--- src/rtl/mem_arbiter.sv ---
// Round-robin arbiter and sequencer that shares one fixed-latency memory port
// between the instruction-fetch and data requesters of a multicycle core.
module mem_arbiter #(
  parameter int AW  = 32,
  parameter int DW  = 32,
  parameter int LAT = 2
) (
  input  logic          clk,
  input  logic          clr,
  input  logic          if_req,
  input  logic [AW-1:0] if_addr,
  output logic [DW-1:0] if_rdata,
  output logic          if_ack,
  input  logic          dm_req,
  input  logic          dm_we,
  input  logic [AW-1:0] dm_addr,
  input  logic [DW-1:0] dm_wdata,
  output logic [DW-1:0] dm_rdata,
  output logic          dm_ack,
  output logic          mem_en,
  output logic          mem_we,
  output logic [AW-1:0] mem_addr,
  output logic [DW-1:0] mem_wdata,
  input  logic [DW-1:0] mem_rdata,
  output logic          busy
);
  typedef enum logic [1:0] {IDLE, ACCESS, WAIT, DONE} state_t;
  localparam logic [3:0] CNT_INIT = 4'(LAT - 1);

  state_t        state_q, state_d;
  logic          owner_dm_q, owner_dm_d;
  logic          last_dm_q, last_dm_d;
  logic [3:0]    cnt_q, cnt_d;
  logic          mem_en_q, mem_en_d, mem_we_q, mem_we_d;
  logic [AW-1:0] mem_addr_q, mem_addr_d;
  logic [DW-1:0] mem_wdata_q, mem_wdata_d;
  logic [DW-1:0] if_rdata_q, if_rdata_d, dm_rdata_q, dm_rdata_d;
  logic          if_ack_q, if_ack_d, dm_ack_q, dm_ack_d, busy_q, busy_d;
  logic          win_dm;

  // On a tie the requester that was not granted last wins.
  assign win_dm = dm_req & (~if_req | ~last_dm_q);

  always_comb begin
    state_d     = state_q;
    owner_dm_d  = owner_dm_q;
    last_dm_d   = last_dm_q;
    cnt_d       = cnt_q;
    mem_en_d    = 1'b0;
    mem_we_d    = mem_we_q;
    mem_addr_d  = mem_addr_q;
    mem_wdata_d = mem_wdata_q;
    if_rdata_d  = if_rdata_q;
    dm_rdata_d  = dm_rdata_q;
    if_ack_d    = 1'b0;
    dm_ack_d    = 1'b0;
    case (state_q)
      IDLE: begin
        // The memory-side registers double as the latched request, so the
        // strobe and its qualifiers appear together in the ACCESS cycle.
        if (if_req | dm_req) begin
          owner_dm_d = win_dm;
          mem_en_d   = 1'b1;
          mem_we_d   = win_dm & dm_we;
          mem_addr_d = win_dm ? dm_addr : if_addr;
          if (win_dm) mem_wdata_d = dm_wdata;
          state_d    = ACCESS;
        end
      end
      ACCESS: begin
        cnt_d   = CNT_INIT;
        state_d = WAIT;
      end
      WAIT: begin
        if (cnt_q == 4'd0) begin
          if (!mem_we_q) begin
            if (owner_dm_q) dm_rdata_d = mem_rdata;
            else            if_rdata_d = mem_rdata;
          end
          dm_ack_d = owner_dm_q;
          if_ack_d = ~owner_dm_q;
          state_d  = DONE;
        end else begin
          cnt_d = cnt_q - 4'd1;
        end
      end
      DONE: begin
        last_dm_d = owner_dm_q;
        state_d   = IDLE;
      end
      default: state_d = IDLE;
    endcase
    busy_d = (state_d != IDLE);
  end

  always_ff @(posedge clk or negedge clr) begin
    if (!clr) begin
      state_q     <= IDLE;
      owner_dm_q  <= 1'b0;
      last_dm_q   <= 1'b0;
      cnt_q       <= 4'd0;
      mem_en_q    <= 1'b0;
      mem_we_q    <= 1'b0;
      mem_addr_q  <= '0;
      mem_wdata_q <= '0;
      if_rdata_q  <= '0;
      dm_rdata_q  <= '0;
      if_ack_q    <= 1'b0;
      dm_ack_q    <= 1'b0;
      busy_q      <= 1'b0;
    end else begin
      state_q     <= state_d;
      owner_dm_q  <= owner_dm_d;
      last_dm_q   <= last_dm_d;
      cnt_q       <= cnt_d;
      mem_en_q    <= mem_en_d;
      mem_we_q    <= mem_we_d;
      mem_addr_q  <= mem_addr_d;
      mem_wdata_q <= mem_wdata_d;
      if_rdata_q  <= if_rdata_d;
      dm_rdata_q  <= dm_rdata_d;
      if_ack_q    <= if_ack_d;
      dm_ack_q    <= dm_ack_d;
      busy_q      <= busy_d;
    end
  end

  assign mem_en    = mem_en_q;
  assign mem_we    = mem_we_q;
  assign mem_addr  = mem_addr_q;
  assign mem_wdata = mem_wdata_q;
  assign if_rdata  = if_rdata_q;
  assign dm_rdata  = dm_rdata_q;
  assign if_ack    = if_ack_q;
  assign dm_ack    = dm_ack_q;
  assign busy      = busy_q;

endmodule

--- config.mk ---
export PLATFORM = asap7
export DESIGN_NAME = mem_arbiter
export DESIGN_NICKNAME = d
export VERILOG_FILES = /design/src/rtl/mem_arbiter.sv
export SDC_FILE = /design/constraint.sdc
export NUM_CORES = 1
export LEC_CHECK = 0
export ABC_AREA = 1
export BUFFER_PORTS_ARGS = -buffer_cell BUFx3_ASAP7_75t_R
export CORE_MARGIN = 1.5
export CORE_UTILIZATION = 53
export CORNER = BC
export DETAILED_ROUTE_END_ITERATION = 10
export GPL_ROUTABILITY_DRIVEN = 0
export GPL_TIMING_DRIVEN = 0
export HOLD_SLACK_MARGIN = 12.0
export PLACE_DENSITY = 0.85
export SETUP_SLACK_MARGIN = 5.0
export SYNTH_ARGS = -nofsm -noshare
export SYNTH_HDL_FRONTEND = slang
export SYNTH_SLANG_ARGS = --single-unit
--- constraint.sdc ---
# times in ps, capacitances in fF
create_clock -name clk -period 220 [get_ports clk]
set_input_delay 33 -clock clk [delete_from_list [all_inputs] [get_ports clk]]
set_output_delay 33 -clock clk [all_outputs]
set_load 1 [all_outputs]
--- asap7_excerpts/config.mk ---
# From asap7/config.mk (excerpt)
# The design's config.mk overrides what is set with ?=.
export DONT_USE_CELLS          = *x1p*_ASAP7* *xp*_ASAP7*
export DONT_USE_CELLS          += SDF* ICG*
export IO_PLACER_H             ?= M4
export IO_PLACER_V             ?= M5
export MIN_ROUTING_LAYER       ?= M2
export MIN_CLK_ROUTING_LAYER   ?= M4
export MAX_ROUTING_LAYER       ?= M7
--- asap7_excerpts/tech.lef ---
# From asap7/lef/asap7_tech_1x_201209.lef (excerpt)
LAYER M1
  TYPE ROUTING ;
  DIRECTION VERTICAL ;
  PITCH 0.036 ;
  WIDTH 0.018 ;
END M1
LAYER M2
  TYPE ROUTING ;
  DIRECTION HORIZONTAL ;
  WIDTH 0.018 ;
  PITCH 0.045 0.036 ;
END M2
LAYER M3
  TYPE ROUTING ;
  DIRECTION VERTICAL ;
  PITCH 0.036 ;
  WIDTH 0.018 ;
END M3
LAYER M4
  TYPE ROUTING ;
  DIRECTION HORIZONTAL ;
  PITCH 0.048 ;
  WIDTH 0.024 ;
END M4
LAYER M5
  TYPE ROUTING ;
  DIRECTION VERTICAL ;
  PITCH 0.048 ;
  WIDTH 0.024 ;
END M5
LAYER M6
  TYPE ROUTING ;
  DIRECTION HORIZONTAL ;
  PITCH 0.064 ;
  WIDTH 0.032 ;
END M6
LAYER M7
  TYPE ROUTING ;
  DIRECTION VERTICAL ;
  PITCH 0.064 ;
  WIDTH 0.032 ;
  TYPE ROUTING ;
  DIRECTION VERTICAL ;
END M7
# From asap7/lef/asap7sc7p5t_28_R_1x_220121a.lef (excerpt)
SITE asap7sc7p5t
  CLASS CORE ;
  SIZE 0.054 BY 0.270 ;
END asap7sc7p5t
--- asap7_excerpts/setRC.tcl ---
# From asap7/setRC.tcl (excerpt)
# kohm/um and fF/um, for estimates until the routed wires are extracted.
set_layer_rc -layer M2 -resistance 4.62311E-02 -capacitance 1.84542E-01
set_layer_rc -layer M3 -resistance 3.63251E-02 -capacitance 1.53955E-01
set_layer_rc -layer M4 -resistance 2.03083E-02 -capacitance 1.89434E-01
set_layer_rc -layer M5 -resistance 1.93005E-02 -capacitance 1.71593E-01
set_layer_rc -layer M6 -resistance 1.18619E-02 -capacitance 1.76146E-01
set_layer_rc -layer M7 -resistance 1.25311E-02 -capacitance 1.47030E-01
set_wire_rc -signal -resistance 3.23151E-02 -capacitance 1.73323E-01
set_wire_rc -clock -resistance 5.13971E-02 -capacitance 1.44549E-01
--- asap7_excerpts/cells.lib ---
/* An excerpt, not the whole library; the values are those that the flow read. It holds, for a
   selection of cell families, the type with the most instances after synthesis of the first run.
   Some cells of the worst setup path after synthesis of the first run are included. Some of that
   path's arcs have their delay table, with only the index points near the path's slews and loads.
   The other tables are samples, cut to their first index points. All files have the units and
   conditions of the first. Other cells, attributes and tables are omitted. */
/* asap7/lib/NLDM/asap7sc7p5t_INVBUF_RVT_FF_nldm_220122.lib.gz */
library (asap7sc7p5t_INVBUF_RVT_FF_nldm_211120) {
  delay_model : table_lookup;
  capacitive_load_unit (1,ff);
  leakage_power_unit : "1pW";
  time_unit : "1ps";
  voltage_unit : "1V";
  nom_temperature : 0;
  nom_voltage : 0.77;
  operating_conditions (PVT_0P77V_0C) {
    process : 1;
    temperature : 0;
    voltage : 0.77;
  }
  lu_table_template (delay_template_7x7_x1) {
    variable_1 : input_net_transition;
    variable_2 : total_output_net_capacitance;
  }
  cell (BUFx6f_ASAP7_75t_R) {
    area : 0.1458;
    pin (Y) {
      direction : output;
      function : "A";
      timing () {
        related_pin : "A";
        timing_sense : positive_unate;
        timing_type : combinational;
        cell_rise (delay_template_7x7_x1) {
          index_1 ("20, 40, 80");
          index_2 ("5.76, 11.52");
          values ( \
            "17.0001, 19.9247", \
            "20.5212, 23.5191", \
            "25.1298, 28.2278" \
          );
        }
      }
    }
    pin (A) {
      direction : input;
      capacitance : 1.33316;
    }
  }
  cell (INVx1_ASAP7_75t_R) {
    area : 0.04374;
    leakage_power () {
      value : 32.6162;
    }
    pin (Y) {
      direction : output;
      function : "!A";
    }
    pin (A) {
      direction : input;
      capacitance : 0.683716;
    }
  }
}
/* asap7/lib/NLDM/asap7sc7p5t_OA_RVT_FF_nldm_211120.lib.gz */
library (asap7sc7p5t_OA_RVT_FF_nldm_211120) {
  lu_table_template (delay_template_7x7_x1) {
    variable_1 : input_net_transition;
    variable_2 : total_output_net_capacitance;
  }
  power_lut_template (power_template_7x7_x1) {
    variable_1 : input_transition_time;
    variable_2 : total_output_net_capacitance;
  }
  cell (OAI21x1_ASAP7_75t_R) {
    area : 0.11664;
    leakage_power () {
      value : 91.5746;
    }
    pin (Y) {
      direction : output;
      function : "(!A1 * !A2) + (!B)";
      timing () {
        related_pin : "A2";
        timing_sense : negative_unate;
        timing_type : combinational;
        cell_fall (delay_template_7x7_x1) {
          index_1 ("5, 10, 20");
          index_2 ("0.72, 1.44");
          values ( \
            "6.1407, 7.62529", \
            "7.03989, 8.62288", \
            "8.36556, 10.1542" \
          );
        }
      }
      internal_power () {
        related_pin : "B";
        when : "(!A1 * A2)";
        rise_power (power_template_7x7_x1) {
          index_1 ("5, 10");
          index_2 ("0.72, 1.44, 2.88");
          values ( \
            "0.448331, 0.457, 0.469057", \
            "0.437945, 0.443176, 0.454229" \
          );
        }
      }
    }
    pin (A1) {
      direction : input;
      capacitance : 1.23921;
    }
    pin (A2) {
      direction : input;
      capacitance : 1.07892;
    }
    pin (B) {
      direction : input;
      capacitance : 1.37889;
    }
  }
}
/* asap7/lib/NLDM/asap7sc7p5t_SIMPLE_RVT_FF_nldm_211120.lib.gz */
library (asap7sc7p5t_SIMPLE_RVT_FF_nldm_250407) {
  lu_table_template (delay_template_7x7) {
    variable_1 : input_net_transition;
    variable_2 : total_output_net_capacitance;
  }
  cell (NAND2x1_ASAP7_75t_R) {
    area : 0.08748;
    cell_leakage_power : 73.0228;
    leakage_power () {
      value : 73.0228;
    }
    pin (Y) {
      direction : output;
      function : "(!A) + (!B)";
    }
    pin (A) {
      direction : input;
      capacitance : 1.07898;
    }
    pin (B) {
      direction : input;
      capacitance : 1.08055;
    }
  }
  cell (NAND3x2_ASAP7_75t_R) {
    area : 0.2916;
    pin (Y) {
      direction : output;
      function : "(!A) + (!B) + (!C)";
      timing () {
        related_pin : "C";
        timing_sense : negative_unate;
        timing_type : combinational;
        cell_rise (delay_template_7x7) {
          index_1 ("20, 40, 80");
          index_2 ("5.76, 11.52");
          values ( \
            "22.2731, 30.2018", \
            "28.9988, 37.2159", \
            "39.2086, 49.7299" \
          );
        }
      }
    }
    pin (A) {
      direction : input;
      capacitance : 2.8911;
    }
    pin (B) {
      direction : input;
      capacitance : 2.82094;
    }
    pin (C) {
      direction : input;
      capacitance : 2.6173;
    }
  }
}
/* asap7/lib/NLDM/asap7sc7p5t_SEQ_RVT_FF_nldm_220123.lib */
library (asap7sc7p5t_SEQ_RVT_FF_nldm_220123) {
  lu_table_template (delay_template_7x7) {
    variable_1 : input_net_transition;
    variable_2 : total_output_net_capacitance;
  }
  power_lut_template (passive_power_template_7x1) {
    variable_1 : input_transition_time;
  }
  cell (DFFASRHQNx1_ASAP7_75t_R) {
    area : 0.37908;
    leakage_power () {
      value : 190.671;
    }
    pin (QN) {
      direction : output;
      function : "IQN";
      timing () {
        related_pin : "CLK";
        timing_sense : non_unate;
        timing_type : rising_edge;
        cell_fall (delay_template_7x7) {
          index_1 ("5, 10");
          index_2 ("5.76, 11.52");
          values ( \
            "56.3899, 71.9257", \
            "57.9249, 73.4601" \
          );
        }
      }
    }
    pin (CLK) {
      direction : input;
      capacitance : 0.503152;
      internal_power () {
        when : "(!D * !RESETN * !SETN * !QN)";
        rise_power (passive_power_template_7x1) {
          index_1 ("5, 10, 20");
          values ( \
            "0.3345, 0.32966, 0.324972" \
          );
        }
      }
    }
    pin (D) {
      direction : input;
      capacitance : 0.623429;
    }
    pin (RESETN) {
      direction : input;
      capacitance : 0.802909;
    }
    pin (SETN) {
      direction : input;
      capacitance : 1.16446;
    }
    ff (IQN,IQNN) {
      clear : "!SETN";
      clocked_on : "CLK";
      next_state : "!D";
      preset : "!RESETN";
    }
  }
}
; ---- After elaboration in Yosys (flattened, before gate mapping)
; Index checks and enable logic that the tools add are counted.
[totals]
out_inout_bits = 133
in_bits = 133
ff_bits = 141
elab_cells = 47
[op_classes]
n_reduce_logical = 9
muxes = 12
bitwise = 8
add_sub_neg = 1
eq_ne = 4
[ops]
columns = cell, count
row1 = 2-to-1 mux 32 bit, 1
row2 = one-hot mux 2 bit (4 select lines), 1
row3 = one-hot mux 4 bit (2 select lines), 1
row4 = AND reduction 4 bit, 2
row5 = 2-to-1 mux 1 bit, 6
row6 = "equality test 2 bit, second input constant", 2
row7 = zero test 4 bit, 1
row8 = 2-to-1 mux 2 bit, 2
row9 = 2-to-1 mux 4 bit, 1
row10 = inverter 1 bit, 4
row11 = AND reduction 2 bit, 2
row12 = nonzero test 2 bit, 2
row13 = "subtractor 4 x 1 -> 4 bit, second input constant", 1
row14 = AND reduction 3 bit, 1
row15 = bitwise AND 1 bit, 2
row16 = "equality test 2 x 1 -> 1 bit, second input constant", 1
row17 = zero test 2 bit, 1
row18 = "inequality test 2 bit, second input constant", 1
row19 = bitwise OR 1 bit, 2

; ---- Logic depth before layout (Yosys ltp)
; Gate-level depths: netlist of the first run.
[logic_depth]
word_depth = 4
depth_mapped = 7
ltp_nobuf = 5

; ---- Worst setup path after synthesis of the first run
; No wires, ideal clock.
[synth_timing]
path_kind = register -> register
from = register state_q[0]
to = register dm_rdata_q[13], in the netlist dm_rdata[13]
synth_period_minus_slack_ps = 182.6
path_buffers = 1
arrival_time_ps = 167.6
t_required_ps = 205.0
path_slack_ps = 37.4
path_stages_with_launch = 7
setup_time_ps = 15.0
cell_sequence = DFFASRHQNx1 INVx1 NOR2x2 NAND3x2 BUFx6f OAI21x1 NAND2x1
[synth_between]
elab_chain_cells = 2
[synth_lines]
columns = element, line
row1 = from (decl), 30  ; state_t state_q, state_d;
row2 = from (signal assigned), 112  ; state_q <= state_d;
row3 = equality test 2 bit, 57  ; case (state_q)
row4 = AND reduction 4 bit (no line), n/a
row5 = to (signal assigned), 121  ; dm_rdata_q <= dm_rdata_d;
row6 = to (decl), 37  ; logic [DW-1:0] if_rdata_q, if_rdata_d, dm_rdata_q, dm_rdata_d;
; Every way passes these cells.
; A chain may end at the register's enable or synchronous reset.

; ---- Final worst setup path of the first run
[layout_timing]
from = register state_q[0]
to = register mem_addr_q[7], in the netlist mem_addr[7]
[layout_between]
elab_chain_cells = 2
[layout_lines]
columns = element, line
row1 = zero test 2 bit, 57
row2 = AND reduction 2 bit (no line), n/a
row3 = to (signal assigned), 118  ; mem_addr_q <= mem_addr_d;
row4 = to (decl), 35  ; logic [AW-1:0] mem_addr_q, mem_addr_d;
; Every way passes these cells.

; ---- Use of the excerpt's cells after synthesis of the first run
[synth_cells_by_type]
columns = lib_cell, count, total_area_um2
row1 = DFFASRHQNx1, 141, 53.450
row2 = INVx1, 141, 6.167
row3 = OAI21x1, 100, 11.664
row4 = NAND2x1, 69, 6.036
row5 = BUFx6f, 11, 1.604
row6 = NAND3x2, 4, 1.166
row7 = other types (17), 252, 29.102
row8 = total, 718, 109.190

; ---- Cell delays on the worst setup path before layout of the first run
; No wires, ideal clock.
[synth_path_start]
path_kind = register -> register
launch_clock_arrival_ps = 0.0
[synth_arcs]
columns = lib_cell, arc, edge_in_out, input_slew_ps, load_fF, cell_delay_ps
row1 = DFFASRHQNx1, CLK to QN, rise to fall, 0.0, 5.85, 55.1
row2 = INVx1, A to Y, fall to rise, 40.9, 3.31, 23.0
row3 = NOR2x2, B to Y, rise to fall, 29.0, 8.98, 22.0
row4 = NAND3x2, C to Y, fall to rise, 33.2, 6.15, 27.3
row5 = BUFx6f, A to Y, rise to rise, 33.0, 10.78, 21.9
row6 = OAI21x1, A2 to Y, rise to fall, 14.8, 1.05, 8.4
row7 = NAND2x1, A to Y, fall to rise, 13.0, 0.62, 10.0
[synth_capture]
arrival_time_ps = 167.6
t_required_ps = 205.0
path_slack_ps = 37.4

==> impl_summary.txt, run 1 <==
----------------------------------------------------
[Layout]
  Share of layout cells above drive strength 1 ... 0.482
  Utilization of the core after routing ... 0.871
  Antenna Diode Count ... 0
  Signed area change from the synthesized netlist to the final layout ... 60.3%
  Nets ... 1,654
  Fin area ... 175 um^2

[Timing]
  Count of endpoints failing hold in the final timing report ... 0
  Period minus WS final ... 212 ps
  Setup repair after global routing missed its margin ... no
  Max Fclk ... 4.72 GHz
  Slew Viols, Final ... 0
  Total setup violations reported at the end of the flow ... 0
  Transition at the pin with the smallest max-transition slack ... 161 ps
  TNS Setup ... 0 ps
  Relative slew slack ... 0.498
  Final worst-path setup slack ... 8.05 ps
  Setup clock skew after layout ... 3.64 ps
  Period utilization ... 0.963

[CTS]
  CTS buffer count ... 17
  Resize count post-CTS ... 0
  Worst-path clk slew ... 13 ps
  Insertion delay of the later-clocked pin in the worst-skew pair ... 62 ps
  H-tree depth reported by CTS ... 4
  Clock tree sinks ... 141
  Number of hold-repair buffers added at the cts stage ... 253
  TritonCTS clock tree ... done
  # Post-CTS Setup Buffers ... 0
  Clock Root Buffer ... BUFx4_ASAP7_75t_R
  Largest buffer count on any clock path ... 2

[Synthesis]
  Cell Area, Synth ... 109 um^2
  List of most frequent post-synthesis cells ... DFFASRHQNx1_ASAP7_75t_R, INVx1_ASAP7_75t_R, OAI21x1_ASAP7_75t_R
  Number of standard cells after synthesis ... 718
  Flops & latches, synth ... 141
  Prevailing post-synth register cell ... DFFASRHQNx1_ASAP7_75t_R
  Library cell occupying the most area in the post-synthesis netlist ... DFFASRHQNx1_ASAP7_75t_R
  Share of synthesized registers carrying an async set or reset ... 1.00
  Count of warnings emitted by yosys ... 1
  Leading cell types by total area after synthesis ... DFFASRHQNx1_ASAP7_75t_R, OAI21x1_ASAP7_75t_R, NAND3x1_ASAP7_75t_R
  Count of cell types in the netlist ... 23
  Share of the synthesized area in the top cell type ... 0.490
  Post-synthesis average cell area ... 0.152 um^2
  Register area share after synthesis ... 0.490

[GRT]
  Global-route total usage across every layer ... 0.134
  Pin count of the biggest net entering global routing ... 54
  Global-route wire length before repair ... 5140 um
  Remaining global-route overflow ... 0
  Vias in the first global route ... 9,415

[Job]
  Number of max-cap violations ... 0

[Floorplan]
  Die span in y ... 17.4 um
  Initial standard-cell utilization of the core ... 0.543
  Floorplan die width ... 17.4 um
  Core Box Area ... 201 um^2
  Ports ... 266
  Std-Cell Rows ... 52
  Area enclosed by the die boundary ... 301 um^2

[Detailed routing]
  Number of design-rule violations left by the first detailed-router iteration ... 152
  Detailed-route via count ... 10,651
  DRT Wirelength ... 3950 um
  Average vias per placed instance ... 6.50
  Average wire per cell in the routed design ... 2.41 um
  Number of nets with antenna violations after detailed routing ... 0
  Total iterations of the first detailed-routing run ... 4
  DRC violation count after routing ... 0

[Worst hold path]
  Path type of the worst min-delay path ... input port to flip-flop
  Launch point of the worst hold path ... mem_rdata[15]
  WHS Path Cells ... 5
  Endpoint of the worst hold-timing path ... if_rdata[15]

[Worst setup path]
  Setup Crit Path Kind ... flip-flop to flip-flop
  Critical path's most frequent cell ... BUFx3_ASAP7_75t_R
  Worst setup slack for register-to-register paths ... 8 ps
  Ordered list of cells on the worst path ... NAND2x1 -> NOR2x1 -> BUFx3 -> BUFx3 -> OAI22x1 -> BUFx2
  Reg-to-Reg End ... mem_addr[7]
  Arrival time of data at the critical path endpoint ... 259 ps
  Sum of buffers and inverters on the critical path ... 3
  Cell count of the worst reg-to-reg path ... 6
  Worst Setup Start Kind ... flip-flop
  Delay of the slowest critical-path stage ... 60 ps
  Critical path's slowest cell ... DFFASRHQNx1_ASAP7_75t_R
  Crit-path max FO ... 10
  Required time of the worst setup path ... 267 ps
  Cell family with the largest share of critical-path delay ... buffers and inverters
  CP Capture Type ... flip-flop
  Reg-to-reg startpoint ... state_q[0]

[Placement]
  Worst slack at placement ... 22.7 ps
  Count of buffers inserted at the top-level ports ... 265
  HPWL after detailed placement ... 2090 um
  Instance area at placement ... 142 um^2

[Pwr]
  Total power of the final layout ... 6.68 mW
  Peak supply drop ... 12,700 uV
  Leakage ... 89.4 nW
  Power density of the placed cells ... 38,100 mW/mm^2

[Outcome]
  Outcome ... finished, final reports clean

----------------------------------------------------
==> metrics by stage <==
step | instances | hold WS (ps)
floorplan | 858 | 16.1
global placement | 1227 | 38.7
detailed placement | 1229 | 38.8
CTS | 1514 | -14.0
global route | 1638 | 11.7
finish | 1638 | 14.1
==> layer usage <==
| metal | vias to the layer above | share of wire | global-route usage | wire length, um |
|---|---|---|---|---|
| M2 | 5585 | 0.25 | 0.251 | 986 |
| M7 | - | 0.00076 | 0 | 3 |
| M3 | 1101 | 0.55 | 0.299 | 2170 |
| M5 | 2 | 0.072 | 0.0539 | 285 |
| M4 | 249 | 0.13 | 0.0503 | 500 |
| M1 | 3712 | - | - | - |
| M6 | 2 | 0 | 0 | 0 |
==> logic make-up (layout without fill, tap and decap cells) <==
kind of cell	after synthesis	count (layout)	share of synthesized area
AO/OA/AOI/OAI	174	174	0.185
other	1	141	0.000401
AND/OR/NAND/NOR	211	211	0.225
buffers and inverters	189	865	0.0975
flip-flops	141	141	0.490
XOR/XNOR	2	2	0.00294
==> worst max-delay path by stage <==
stage          startpoint           end  slack (ps)  depth (start not counted)
2_1_floorplan  state_q[0]  dm_rdata[13]          37                          6
3_3_place_gp   state_q[0]  if_rdata[15]          25                          6
3_5_place_dp   state_q[0]   if_rdata[5]          23                          6
4_1_cts            mem_we        mem_we          14                          3
5_1_grt        state_q[0]   mem_addr[7]           5                          6
6_report       state_q[0]   mem_addr[7]           8                          6
==> cell type report <==
cell class,instances,area [um^2]
Sequential cell,141,53.5
Timing Repair Buffer,644,51.3
Multi-Input combinational cell,387,45.1
Fill cell,679,25.9
Inverter,142,6.23
Tie cell,141,6.17
Buffer,47,4.42
Clock buffer,20,3.79
Tap cell,104,3.03
Clock inverter,12,1.62
==> report_power, final <==
part	switching [mW]	leakage, nW	total [mW]	internal [mW]
Combinational	1.97	68.5	3.71	1.74
Clock	0.450	4.51	0.965	0.515
Sequential	0.318	16.3	2.00	1.69
Total	2.74	89.4	6.68	3.94
==> sequential cells by signal, indices dropped and copies added, names as in the netlist <==
name,count
if_ack,1
if_rdata,32
owner_dm_q,1
mem_wdata,32
dm_rdata,32
mem_we,1
last_dm_q,1
busy,1
cnt_q,4
mem_en,1
state_q,2
dm_ack,1
mem_addr,32
==> worst min-delay path, stage by stage <==
cell and delay, ps:
BUFx2_ASAP7_75t_R 10, BUFx3_ASAP7_75t_R 11, BUFx2_ASAP7_75t_R 15, NAND3x1_ASAP7_75t_R 13, NAND2x1_ASAP7_75t_R 6
==> cell usage in the layout (no fill, tap or decap), types with 4 or more instances in the layout <==
cell                       n
NOR2x1_ASAP7_75t_R        68
AO21x1_ASAP7_75t_R        35
BUFx6f_ASAP7_75t_R        11
BUFx3_ASAP7_75t_R        275
OAI21x1_ASAP7_75t_R      100
OAI22x1_ASAP7_75t_R       33
NAND3x2_ASAP7_75t_R        4
DFFASRHQNx1_ASAP7_75t_R  141
BUFx2_ASAP7_75t_R        403
INVx5_ASAP7_75t_R          7
NAND2x1_ASAP7_75t_R       69
INVx1_ASAP7_75t_R        141
BUFx10_ASAP7_75t_R        16
TIEHIx1_ASAP7_75t_R      141
NAND3x1_ASAP7_75t_R       64
Power figures use the tool's default switching activity.
==> run 2, diff against run 1 <==
Settings changed: CORE_ASPECT_RATIO from default to 1.5.
==> run 2 against run 1 <==
Net effect:
- worst hold slack lost 2.2 ps
- core utilization increased by 1.3 points
- final cell count is 3.8% higher
- design area rose by 1.8%
- first-iteration DRC count is 62% higher
- sequential power about the same
- largest cell class unchanged
- largest power group unchanged
==> impl_summary.txt, run 2 (synthesized netlist as in run 1, its figures left out) <==
----------------------------------------------------
[Outcome]
  Outcome ... finished, final reports clean (unchanged)

[Layout]
  Commonest non-fill, non-tap cell in the layout ... BUFx2_ASAP7_75t_R (unchanged)
  Antenna Diode Count ... 0 (unchanged)
  Signed area change from the synthesized netlist to the final layout ... 63.3% (was 60.3%)
  Utilization of the core after routing ... 0.885 (was 0.871)
  Nets ... 1,692 (was 1,654)
  Fill cell total of the finished layout ... 607 (was 679)
  Leading cell types in the layout, fill and taps excluded ... BUFx2_ASAP7_75t_R, BUFx3_ASAP7_75t_R, INVx1_ASAP7_75t_R, DFFASRHQNx1_ASAP7_75t_R, TIEHIx1_ASAP7_75t_R (unchanged)
  Share of layout cells above drive strength 1 ... 0.494 (was 0.482)

[Floorplan]
  Std-Cell Rows ... 64 (was 52)
  Core Box Area ... 202 um^2 (was 201 um^2)
  Area enclosed by the die boundary ... 303 um^2 (was 301 um^2)
  Floorplan die width ... 14.7 um (was 17.4 um)
  Initial standard-cell utilization of the core ... 0.542 (was 0.543)
  Ports ... 266 (unchanged)
  Die span in y ... 20.6 um (was 17.4 um)

[Pwr]
  Peak supply drop ... 10,300 uV (was 12,700 uV)
  Leakage ... 92.0 nW (was 89.4 nW)
  Power density of the placed cells ... 37,800 mW/mm^2 (was 38,100 mW/mm^2)
  Total power of the final layout ... 6.75 mW (was 6.68 mW)

[Timing]
  Period utilization ... 0.957 (was 0.963)
  Max Fclk ... 4.75 GHz (was 4.72 GHz)
  Slew Viols, Final ... 0 (unchanged)
  Total setup violations reported at the end of the flow ... 0 (unchanged)
  Period minus WS final ... 211 ps (was 212 ps)
  Setup clock skew after layout ... 6.64 ps (was 3.64 ps)
  Transition at the pin with the smallest max-transition slack ... 135 ps (was 161 ps)
  TNS Setup ... 0 ps (unchanged)
  Final worst-path setup slack ... 9.41 ps (was 8.05 ps)
  Relative slew slack ... 0.577 (was 0.498)
  Count of endpoints failing hold in the final timing report ... 0 (unchanged)
  Hold Worst Slack ... 11.9 ps (was 14.1 ps)
  Setup repair after global routing missed its margin ... no (unchanged)

[Placement]
  Count of buffers inserted at the top-level ports ... 265 (unchanged)
  HPWL after detailed placement ... 2080 um (was 2090 um)
  Worst slack at placement ... 20.7 ps (was 22.7 ps)

[CTS]
  Clock Root Buffer ... BUFx4_ASAP7_75t_R (unchanged)
  H-tree depth reported by CTS ... 4 (unchanged)
  Clock tree sinks ... 141 (unchanged)
  TritonCTS clock tree ... done (unchanged)
  CTS buffer count ... 17 (unchanged)
  Worst-path clk slew ... 12 ps (was 13 ps)
  Insertion delay of the later-clocked pin in the worst-skew pair ... 65 ps (was 62 ps)
  Largest buffer count on any clock path ... 2 (unchanged)

[GRT]
  Pin count of the biggest net entering global routing ... 55 (was 54)
  Vias in the first global route ... 9,353 (was 9,415)
  Remaining global-route overflow ... 0 (unchanged)
  Global-route total usage across every layer ... 0.132 (was 0.134)
  Global-route wire length before repair ... 5060 um (was 5140 um)

[Detailed routing]
  M4 routed wirelength ... 569 um (was 500 um)
  Average wire per cell in the routed design ... 2.38 um (was 2.41 um)
  Routed length on M2 ... 1030 um (was 986 um)
  Top Layer Used ... M5 (was M7)
  Detailed-route via count ... 10,978 (was 10,651)
  Total iterations of the first detailed-routing run ... 4 (unchanged)
  Number of design-rule violations left by the first detailed-router iteration ... 246 (was 152)
  DRC violation count after routing ... 0 (unchanged)
  DRT Wirelength ... 4050 um (was 3950 um)
  Number of nets with antenna violations after detailed routing ... 0 (unchanged)
  Average vias per placed instance ... 6.46 (was 6.50)
  Wire length on M3 ... 2150 um (was 2170 um)

[Worst setup path]
  Crit-path max FO ... 10 (unchanged)
  Required time of the worst setup path ... 267 ps (about the same)
  Worst Setup Start Kind ... flip-flop (unchanged)
  CP Capture Type ... flip-flop (unchanged)
  Setup Crit Path Kind ... flip-flop to flip-flop (unchanged)
  Arrival time of data at the critical path endpoint ... 258 ps (was 259 ps)

[Job]
  Number of max-cap violations ... 0 (unchanged)

[Worst hold path]
  Path type of the worst min-delay path ... input port to flip-flop (unchanged)

----------------------------------------------------
## run 2: routing by layer
metal	up-vias	track usage
M2	5743	0.254
M7	-	0
M5	0	0.0548
M4	265	0.0490
M6	0	0
M3	1182	0.285
M1	3788	-
## run 2: final cells by class
cell class,count,area [um^2],share of cell area
Inverter,142,6.23,0.0349
Buffer,47,4.43,0.0249
Tie cell,141,6.17,0.0346
Multi-Input combinational cell,387,45.1,0.253
Tap cell,128,3.73,0.0209
Clock buffer,21,4.08,0.0229
Clock inverter,11,0.962,0.00540
Sequential cell,141,53.5,0.300
Timing Repair Buffer,682,54.2,0.304
## run 2: worst max-delay path, cell delays in order, from the launching register on
cell and delay (ps):
DFFASRHQNx1_ASAP7_75t_R 55, NAND2x1_ASAP7_75t_R 23, NOR2x1_ASAP7_75t_R 20, BUFx3_ASAP7_75t_R 28
BUFx3_ASAP7_75t_R 28, OAI22x1_ASAP7_75t_R 17, BUFx2_ASAP7_75t_R 18
## run 2: where the power goes
| group | leakage (nW) | switching [mW] | internal, mW |
|---|---|---|---|
| Sequential | 16.3 | 0.314 | 1.69 |
| Combinational | 71.1 | 2.00 | 1.78 |
| Clock | 4.58 | 0.427 | 0.548 |
| Total | 92.0 | 2.74 | 4.01 |
## run 2: repair_timing
item / 4_1_cts / 5_1_grt
setup buffers: 0 / 4
resized for setup: 0 / 1
hold buffers: 258 / 153
setup endpoints to repair: 0 / 2
hold endpoints to repair: 164 / 84
## run 2: final timing paths
| check | startpoint | end | slack, ps | cells past startpoint |
|---|---|---|---|---|
| max in group asynchronous | clr | dm_rdata[26] | 117 | 7 |
| min | mem_rdata[13] | dm_rdata[13] | 12 | 5 |
| max | state_q[0] | mem_addr[27] | 9 | 6 |
| min reg2reg | dm_rdata[0] | dm_rdata[0] | 46 | 3 |
| min in group asynchronous | clr | if_rdata[15] | 21 | 6 |
| max reg2reg | state_q[0] | mem_addr[27] | 9 | 6 |
## run 2: stage by stage
stage	area, um^2	instances
after CTS	167	1543
after global placement	142	1251
after detailed placement	143	1253
after floorplan	115	858
after global routing	178	1700
final	178	1700
